[src/rtl/lstm_cell_update_pkg.sv]
// lstm_cell_update_pkg: shared Q4.4 fixed-point constants and FSM state encoding
package lstm_cell_update_pkg;
  localparam int DW = 8;
  localparam int FRAC = 4;
  localparam int ONE = 16;
  localparam int SAT_MAX = 127;
  localparam int SAT_MIN = -128;
  typedef enum logic [2:0] {
    S_IDLE,
    S_ADDR,
    S_LATCH,
    S_CALC,
    S_WRITE,
    S_DONE
  } state_t;
endpackage

[src/rtl/lstm_fx_mac.sv]
// lstm_fx_mac: combinational sat((a*b + c*d) >>> FRAC) in signed fixed point
module lstm_fx_mac
  import lstm_cell_update_pkg::*;
#(
  parameter int DW = lstm_cell_update_pkg::DW,
  parameter int FRAC = lstm_cell_update_pkg::FRAC
) (
  input  logic signed [DW-1:0] i_a,
  input  logic signed [DW-1:0] i_b,
  input  logic signed [DW-1:0] i_c,
  input  logic signed [DW-1:0] i_d,
  output logic signed [DW-1:0] o_y
);
  localparam logic signed [2*DW:0] MAXV = {{(DW+2){1'b0}}, {(DW-1){1'b1}}};
  localparam logic signed [2*DW:0] MINV = {{(DW+2){1'b1}}, {(DW-1){1'b0}}};
  logic signed [2*DW-1:0] w_p0, w_p1;
  logic signed [2*DW:0] w_sum, w_sh;
  assign w_p0 = i_a * i_b;
  assign w_p1 = i_c * i_d;
  assign w_sum = w_p0 + w_p1;
  assign w_sh = w_sum >>> FRAC;
  assign o_y = w_sh > MAXV ? MAXV[DW-1:0] : w_sh < MINV ? MINV[DW-1:0] : w_sh[DW-1:0];
endmodule

[src/rtl/lstm_cell_update.sv]
// lstm_cell_update: sequential c[k] := sat(f*c + i*g) over N elements, 4 cycles each,
// read/latch/compute/write against external one-cycle-latency RAMs with four-phase req/ack.
module lstm_cell_update
  import lstm_cell_update_pkg::*;
#(
  parameter int N = 2,
  parameter int AW = 1,
  parameter int DW = lstm_cell_update_pkg::DW,
  parameter int FRAC = lstm_cell_update_pkg::FRAC
) (
  input  logic                 clk,
  input  logic                 rst,
  input  logic                 req,
  output logic                 ack,
  output logic                 f_trig_r,
  output logic                 i_trig_r,
  output logic                 g_trig_r,
  output logic [AW-1:0]        f_abus_r,
  output logic [AW-1:0]        i_abus_r,
  output logic [AW-1:0]        g_abus_r,
  input  logic signed [DW-1:0] f_dbus_r,
  input  logic signed [DW-1:0] i_dbus_r,
  input  logic signed [DW-1:0] g_dbus_r,
  output logic                 c_trig_r,
  output logic [AW-1:0]        c_abus_r,
  input  logic signed [DW-1:0] c_dbus_r,
  output logic                 c_trig_w,
  output logic [AW-1:0]        c_abus_w,
  output logic signed [DW-1:0] c_dbus_w
);
  localparam logic [AW-1:0] K_LAST = AW'(N-1);
  state_t r_state, w_next;
  logic [AW-1:0] r_k;
  logic signed [DW-1:0] r_f, r_i, r_g, r_c, r_res, w_mac;
  logic w_rd, w_wr;
  lstm_fx_mac #(.DW(DW), .FRAC(FRAC)) u_mac (
    .i_a(r_f),
    .i_b(r_c),
    .i_c(r_i),
    .i_d(r_g),
    .o_y(w_mac)
  );
  always_comb begin
    w_next = r_state;
    case (r_state)
      S_IDLE:  w_next = req ? S_ADDR : S_IDLE;
      S_ADDR:  w_next = S_LATCH;
      S_LATCH: w_next = S_CALC;
      S_CALC:  w_next = S_WRITE;
      S_WRITE: w_next = r_k == K_LAST ? S_DONE : S_ADDR;
      S_DONE:  w_next = req ? S_DONE : S_IDLE;
      default: w_next = S_IDLE;
    endcase
  end
  always_ff @(posedge clk or posedge rst) begin
    if (rst) begin
      r_state <= S_IDLE;
      r_k <= '0;
      r_f <= '0;
      r_i <= '0;
      r_g <= '0;
      r_c <= '0;
      r_res <= '0;
    end else begin
      r_state <= w_next;
      if (r_state == S_IDLE) r_k <= '0;
      else if (r_state == S_WRITE && r_k != K_LAST) r_k <= r_k + 1'b1;
      if (r_state == S_LATCH) begin
        r_f <= f_dbus_r;
        r_i <= i_dbus_r;
        r_g <= g_dbus_r;
        r_c <= c_dbus_r;
      end
      if (r_state == S_CALC) r_res <= w_mac;
    end
  end
  // outputs decode straight from state so an async reset clears them at once
  assign w_rd = r_state == S_ADDR;
  assign w_wr = r_state == S_WRITE;
  assign ack = r_state == S_DONE;
  assign f_trig_r = w_rd;
  assign i_trig_r = w_rd;
  assign g_trig_r = w_rd;
  assign c_trig_r = w_rd;
  assign f_abus_r = w_rd ? r_k : '0;
  assign i_abus_r = w_rd ? r_k : '0;
  assign g_abus_r = w_rd ? r_k : '0;
  assign c_abus_r = w_rd ? r_k : '0;
  assign c_trig_w = w_wr;
  assign c_abus_w = w_wr ? r_k : '0;
  assign c_dbus_w = w_wr ? r_res : '0;
endmodule
[config.mk]
export PLATFORM = asap7
export DESIGN_NAME = lstm_cell_update
export DESIGN_NICKNAME = d
export VERILOG_FILES = /design/src/rtl/lstm_cell_update_pkg.sv /design/src/rtl/lstm_fx_mac.sv /design/src/rtl/lstm_cell_update.sv
export SDC_FILE = /design/constraint.sdc
export NUM_CORES = 1
export LEC_CHECK = 0
export BUFFER_PORTS_ARGS = -buffer_cell BUFx4_ASAP7_75t_R
export CORE_MARGIN = 1
export CORE_UTILIZATION = 60
export CORNER = TC
export CTS_CLUSTER_DIAMETER = 10
export DETAILED_ROUTE_END_ITERATION = 7
export PLACE_DENSITY = 0.92
export SLEW_MARGIN = 40
export SYNTH_ARGS = -nofsm -noshare
export SYNTH_HDL_FRONTEND = slang
export SYNTH_SLANG_ARGS = --single-unit
[constraint.sdc]
# times in ps, capacitances in fF
create_clock -name clk -period 1880 [get_ports clk]
set_input_delay 0 -clock clk [delete_from_list [all_inputs] [get_ports clk]]
set_output_delay 0 -clock clk [all_outputs]
set_load 2 [all_outputs]
==> impl_metrics.toml, run 1 <==
[layout]
drive_gt1_share_pct = 36.7
nNetsFinal = 1204
nFillCells = 742
mostFrequentLayoutCells = "INVx1, NOR2x1, FAx1"
layout_commonest_cell = "INVx1"
antennaDiodeCount = 0
area_growth_pct = 13.3

[placement]
hpwlAfterDp_mm = 1.52
gp_congestion = 0.613
port_buffers = 53

[detailed_routing]
drt-pass1-iter-count = 4
top_layer_used = "M6"
m4_length_um = 233
drt_iter0_drc = 174
drc = 0
wl_per_cell_um = 1.74
vias_per_cell = 6.43
drt-m2-wl_um = 600
antenna_left = 0
vias = 7412
route.m3.wl_mm = 1.13
wl_mm = 2.00

[floorplanning]
pin_count = 54
core_sq_um = 176
die_y_um = 15.3
die_w_um = 15.3
die_area_sq_um = 235
start_util_pct = 60.7
std_cell_rows = 49

[yosys]
synth_cells = 905
ys_warn_count = 1
avgSynthCellArea_sq_um = 0.118
synthesis.area_sq_um = 107
seq_area_frac_synth_pct = 15.6
ys_types = 35
synth-seq-cells = 44

[sta]
fmax_mhz = 1030
setup_viol = 0
finalSetupTns_ps = 0
period_share_pct = 51.7
slew_violations = 0
skew_ps = 3.53
slew-limit-headroom_pct = 43.4
hold_violations = 0
fin_crit_ps = 972
tightest_slew_ps = 181
rsz0062_at_grt = "no"

[global_routing]
grt_max_degree = 49
grt_pass1_vias = 7346
grt-ovfl-total = 0
grt_pass1_wl_mm = 3.34
globalRouteTotalUtil_pct = 11.0

[setup_path]
worst_ep_required_time_ps = 1922
arrival_ps = 1015
r2r_slack_ps = 908
cp_max_fo = 19
crit_type = "register to register"
crit_path_start_kind = "register"
worst_setup_path_end_kind = "register"

[status]
status = "completed"

[clocking]
cts_max_level = 2
cts_tree = "built"
cts-root-buf = "BUFx4"
worstSkewPairLatency_ps = 62
cts_setup_buffers = 0
cts_buffers = 5
clkTransAtPathRegs_ps = 30
cts_sinks = 44
clockBufferDepth = 2

[job]
drv_cap = 0

[min_path]
hold_class = "input port to asynchronous set/reset pin"
-- metrics by stage --
stage | util (%) | worst slack (ps) | hold WS [ps] | instance area, sq um | std cells
global route | 68.7 | 866 | 1.56 | 121 | 1152
detailed placement | 64.1 | 910 | 34.8 | 113 | 1044
CTS | 68.6 | 907 | 0.0206 | 121 | 1149
global placement | 64.1 | 922 | 34.6 | 113 | 1044
floorplan | - | 999 | 10.6 | 108 | 948
finish | 68.7 | 908 | 2.94 | 121 | 1152
-- per-layer routing --
metal | GRT usage (%) | vias to the layer above
M5 | 1.71 | 2
M1 | - | 2677
M7 | 0 | -
M6 | 0 | 0
M2 | 24.1 | 4182
M4 | 2.24 | 52
M3 | 25.0 | 499
-- critical path, cell delays in order (launching register included) --
cell	delay (ps)
DFFASRHQNx1	139
INVx1	36
NAND2x1	52
XNOR2x2	50
FAx1	40
INVx1	19
FAx1	41
INVx1	20
FAx1	42
INVx1	20
FAx1	42
INVx1	20
FAx1	119
OA211x2	79
AO21x1	27
AO211x2	30
OA211x2	37
OR4x1	42
XNOR2x1	19
AO211x2	44
NAND2x2	17
OAI22x1	17
-- logic make-up after synthesis --
kind of cell / count (synthesis) / share of synthesized area (%)
and+or+nand+nor: 280 / 23.3
buffers and inverters: 255 / 12.1
adders and majority gates: 134 / 24.4
AOI/OAI and AO/OA: 101 / 11.0
xor gates and xnor gates: 90 / 13.6
DFF: 44 / 15.6
other: 1 / 0.0410
-- cell usage after synthesis --
cell | n | area [sq um]
BUFx2 | 53 | 3.86
OAI21x1 | 2 | 0.233
AO21x1 | 14 | 1.22
AND3x1 | 9 | 0.787
OA221x2 | 1 | 0.233
AND2x2 | 30 | 2.62
MAJx2 | 18 | 2.36
AO211x2 | 2 | 0.467
OR4x1 | 4 | 0.408
XNOR2x2 | 61 | 9.78
BUFx3 | 3 | 0.262
AO221x1 | 3 | 0.437
AO22x1 | 2 | 0.262
AOI22x1 | 5 | 0.729
OR3x1 | 20 | 1.75
NOR2x2 | 1 | 0.146
INVx1 | 198 | 8.66
AOI211x1 | 1 | 0.175
TIEHIx1 | 1 | 0.0437
OA22x2 | 5 | 0.729
NAND3x1 | 1 | 0.160
OAI22x1 | 6 | 0.875
XNOR2x1 | 3 | 0.525
NAND2x1 | 59 | 5.16
OA211x2 | 8 | 0.933
FAx1 | 116 | 23.7
INVx2 | 1 | 0.0583
OR2x2 | 26 | 2.27
DFFASRHQNx1 | 44 | 16.7
AOI21x1 | 8 | 0.933
XOR2x2 | 26 | 4.17
OA21x2 | 44 | 4.49
NOR2x1 | 126 | 11.0
AND4x1 | 3 | 0.306
NAND2x2 | 1 | 0.146
-- registers in the layout, summed over array words and instances, names as in the netlist --
| register | flops |
|---|---|
| r_g | 8 |
| r_i | 8 |
| r_res | 8 |
| r_f | 8 |
| r_state | 3 |
| r_c | 8 |
| r_k | 1 |
-- cell type report --
class	instances	area, sq um	area share, %
Inverter	199	8.75	7.24
Multi-Input combinational cell	605	77.0	63.8
Sequential cell	44	16.7	13.8
Clock inverter	3	0.277	0.229
Tap cell	98	2.86	2.37
Clock buffer	5	0.510	0.422
Tie cell	44	1.92	1.59
Timing Repair Buffer	154	12.8	10.6
-- repair_timing --
item | 4_1_cts | 5_1_grt
hold buffers | 97 | 3
resized for setup | 0 | 0
hold endpoints to repair | 78 | 46
-- path summary, 6_finish.rpt --
kind,startpoint,endpoint,depth (start not counted)
worst min-delay path,rst,r_i[0],4
worst min register to register,r_res[3],r_res[3],1
worst max register to register,r_i[7],r_res[2],21
worst max-delay path,r_i[7],r_res[2],21
min in group clk,req,r_state[0],4
max in group asynchronous,rst,r_k,4
Power of run 1 is not shown: default switching activity piles up to over one toggle a cycle in this logic, so the estimate is an artifact.
==> inputs of run 2 (changes only) <==
--- a/config.mk
+++ b/config.mk
@@ -7,7 +7,7 @@
 export LEC_CHECK = 0
 export BUFFER_PORTS_ARGS = -buffer_cell BUFx4_ASAP7_75t_R
 export CORE_MARGIN = 1
-export CORE_UTILIZATION = 60
+export CORE_UTILIZATION = 57
 export CORNER = TC
 export CTS_CLUSTER_DIAMETER = 10
 export DETAILED_ROUTE_END_ITERATION = 7
==> constraint.sdc (replaced) <==
# times in ps, capacitances in fF
create_clock -name clk -period 860 [get_ports clk]
set_input_delay 0 -clock clk [delete_from_list [all_inputs] [get_ports clk]]
set_output_delay 0 -clock clk [all_outputs]
set_load 2 [all_outputs]
==> impl_metrics.toml, run 2 (synthesized netlist as in run 1, its figures left out) <==
[status]
status = "finished, violations left"
violations = "setup timing"

[detailed_routing]
top_layer_used = "M5"
route.m3.wl_mm = 1.34
wl_per_cell_um = 1.91
drt-pass1-iter-count = 4
m4_length_um = 310
drc = 0
vias_per_cell = 6.55
drt-m2-wl_um = 662
vias = 8222
wl_mm = 2.40
drt_iter0_drc = 237
antenna_left = 0

[layout]
drive_gt1_share_pct = 42.6
mostFrequentLayoutCells = "INVx1, NOR2x1, FAx1"
fin_util_pct = 71.5
nNetsFinal = 1305
area_growth_pct = 23.3
antennaDiodeCount = 0
layout_commonest_cell = "INVx1"
final_cells = 1255
nFillCells = 677

[clocking]
cts_sinks = 44
clockBufferDepth = 2
worstSkewPairLatency_ps = 65
cts_max_level = 2
cts_buffers = 5
cts_tree = "built"
cts-root-buf = "BUFx4"
clkTransAtPathRegs_ps = 35

[floorplanning]
die_area_sq_um = 246
start_util_pct = 58.0
die_y_um = 15.7
pin_count = 54
std_cell_rows = 50
die_w_um = 15.7
core_sq_um = 184

[setup_path]
crit_slowest_cell = "DFFASRHQNx1"
rr_startpoint = "r_c[2]"
arrival_ps = 932
critPathTopFamily = "adder cells"
worst_ep_required_time_ps = 901
worst_setup_path_end_kind = "register"
crit_path_start_kind = "register"
cpMostUsedCell = "FAx1"
crit_type = "register to register"
r2r_slack_ps = -31
reg2reg_depth = 23
cp_max_fo = 5
crit-reg2reg-capture = "r_res[2]"
critPathBufInv = 6
slowest_delay_ps = 84
crit_chain = "NOR2x1, FAx1, INVx1, FAx1, INVx1, FAx1, INVx1, FAx1, INVx1, FAx1, INVx1, FAx1, INVx1, FAx1, MAJx2, OA221x2, AO211x2, OA211x2, OR4x1, XNOR2x1, AO211x2, NAND2x2, OAI22x1"

[sta]
slew-limit-headroom_pct = 38.3
finalSetupTns_ps = -211
fmax_mhz = 1120
fin_crit_ps = 891
slew_violations = 0
hold_violations = 0
setup_viol = 7
final.setup.worst_slack_ps = -31.4
skew_ps = 8.56
rsz0062_at_grt = "yes"
period_share_pct = 104
tightest_slew_ps = 197

[job]
drv_cap = 0

[global_routing]
grt_pass1_vias = 8307
grt-ovfl-total = 0
grt_pass1_wl_mm = 3.92
grt_max_degree = 51
globalRouteTotalUtil_pct = 12.4

[min_path]
whs_path_depth = 4
hold_class = "input port to register"
min_to = "r_state[0]"
worstHoldStart = "req"

[placement]
hpwlAfterDp_mm = 1.71
gp_congestion = 0.605
port_buffers = 53
numPlacedInstances = 1106
run 2: cell types whose count changed in the layout (fill, tap and decap cells not counted), sizes merged:
| cell | change |
|---|---|
| BUF | +101 |
run 2: worst max-delay path by stage:
stage / slack (ps) / from / depth (start not counted) / to
after global routing: -58 / r_c[2] / 23 / r_res[0]
after floorplan: 2 / r_c[6] / 23 / r_res[0]
after CTS: -8 / r_c[2] / 23 / r_res[2]
final: -31 / r_c[2] / 23 / r_res[2]
after global placement: -19 / r_c[1] / 23 / r_res[2]
after detailed placement: -44 / r_c[1] / 23 / r_res[2]
run 2: final cells by class:
class	instances	area [sq um]	share of cell area (%)
inverters	199	8.75	6.66
flip-flops and latches	44	16.7	12.7
clock buffers	5	0.510	0.388
tie cells	44	1.92	1.46
repair buffers	255	23.1	17.6
clock inverters	3	0.335	0.255
multi-input cells	605	77.2	58.7
well taps	100	2.92	2.22
run 2: metal layers:
| metal | global-route usage [%] | vias to the layer above |
|---|---|---|
| M3 | 28.6 | 656 |
| M4 | 2.90 | 76 |
| M7 | 0 | - |
| M5 | 3.52 | 0 |
| M1 | - | 2879 |
| M6 | 0 | 0 |
| M2 | 24.7 | 4611 |
run 2: metrics by stage:
step / setup WS (ps) / hold WS (ps) / area (sq um)
final: -31.4 / 4.15 / 131
after global routing: -57.6 / 1.13 / 131
after CTS: -8.29 / 3.54 / 131
after detailed placement: -44.5 / 18.4 / 119
after global placement: -18.9 / 34.6 / 119
after floorplan: 2.00 / 10.6 / 109
run 2: worst min-delay path, stage by stage:
cell	delay, ps
BUFx2	15
BUFx4	24
BUFx2	19
OA22x2	23
run 2: timing repair:
item,in CTS,in global routing
gates cloned,0,0
pin swaps,24,15
hold endpoints to repair,78,0
endpoints found under the setup margin,7,7
setup buffers,32,8
gates resized for setup,1,2
hold buffers,101,0
Power of run 2 is left out for the same reason.
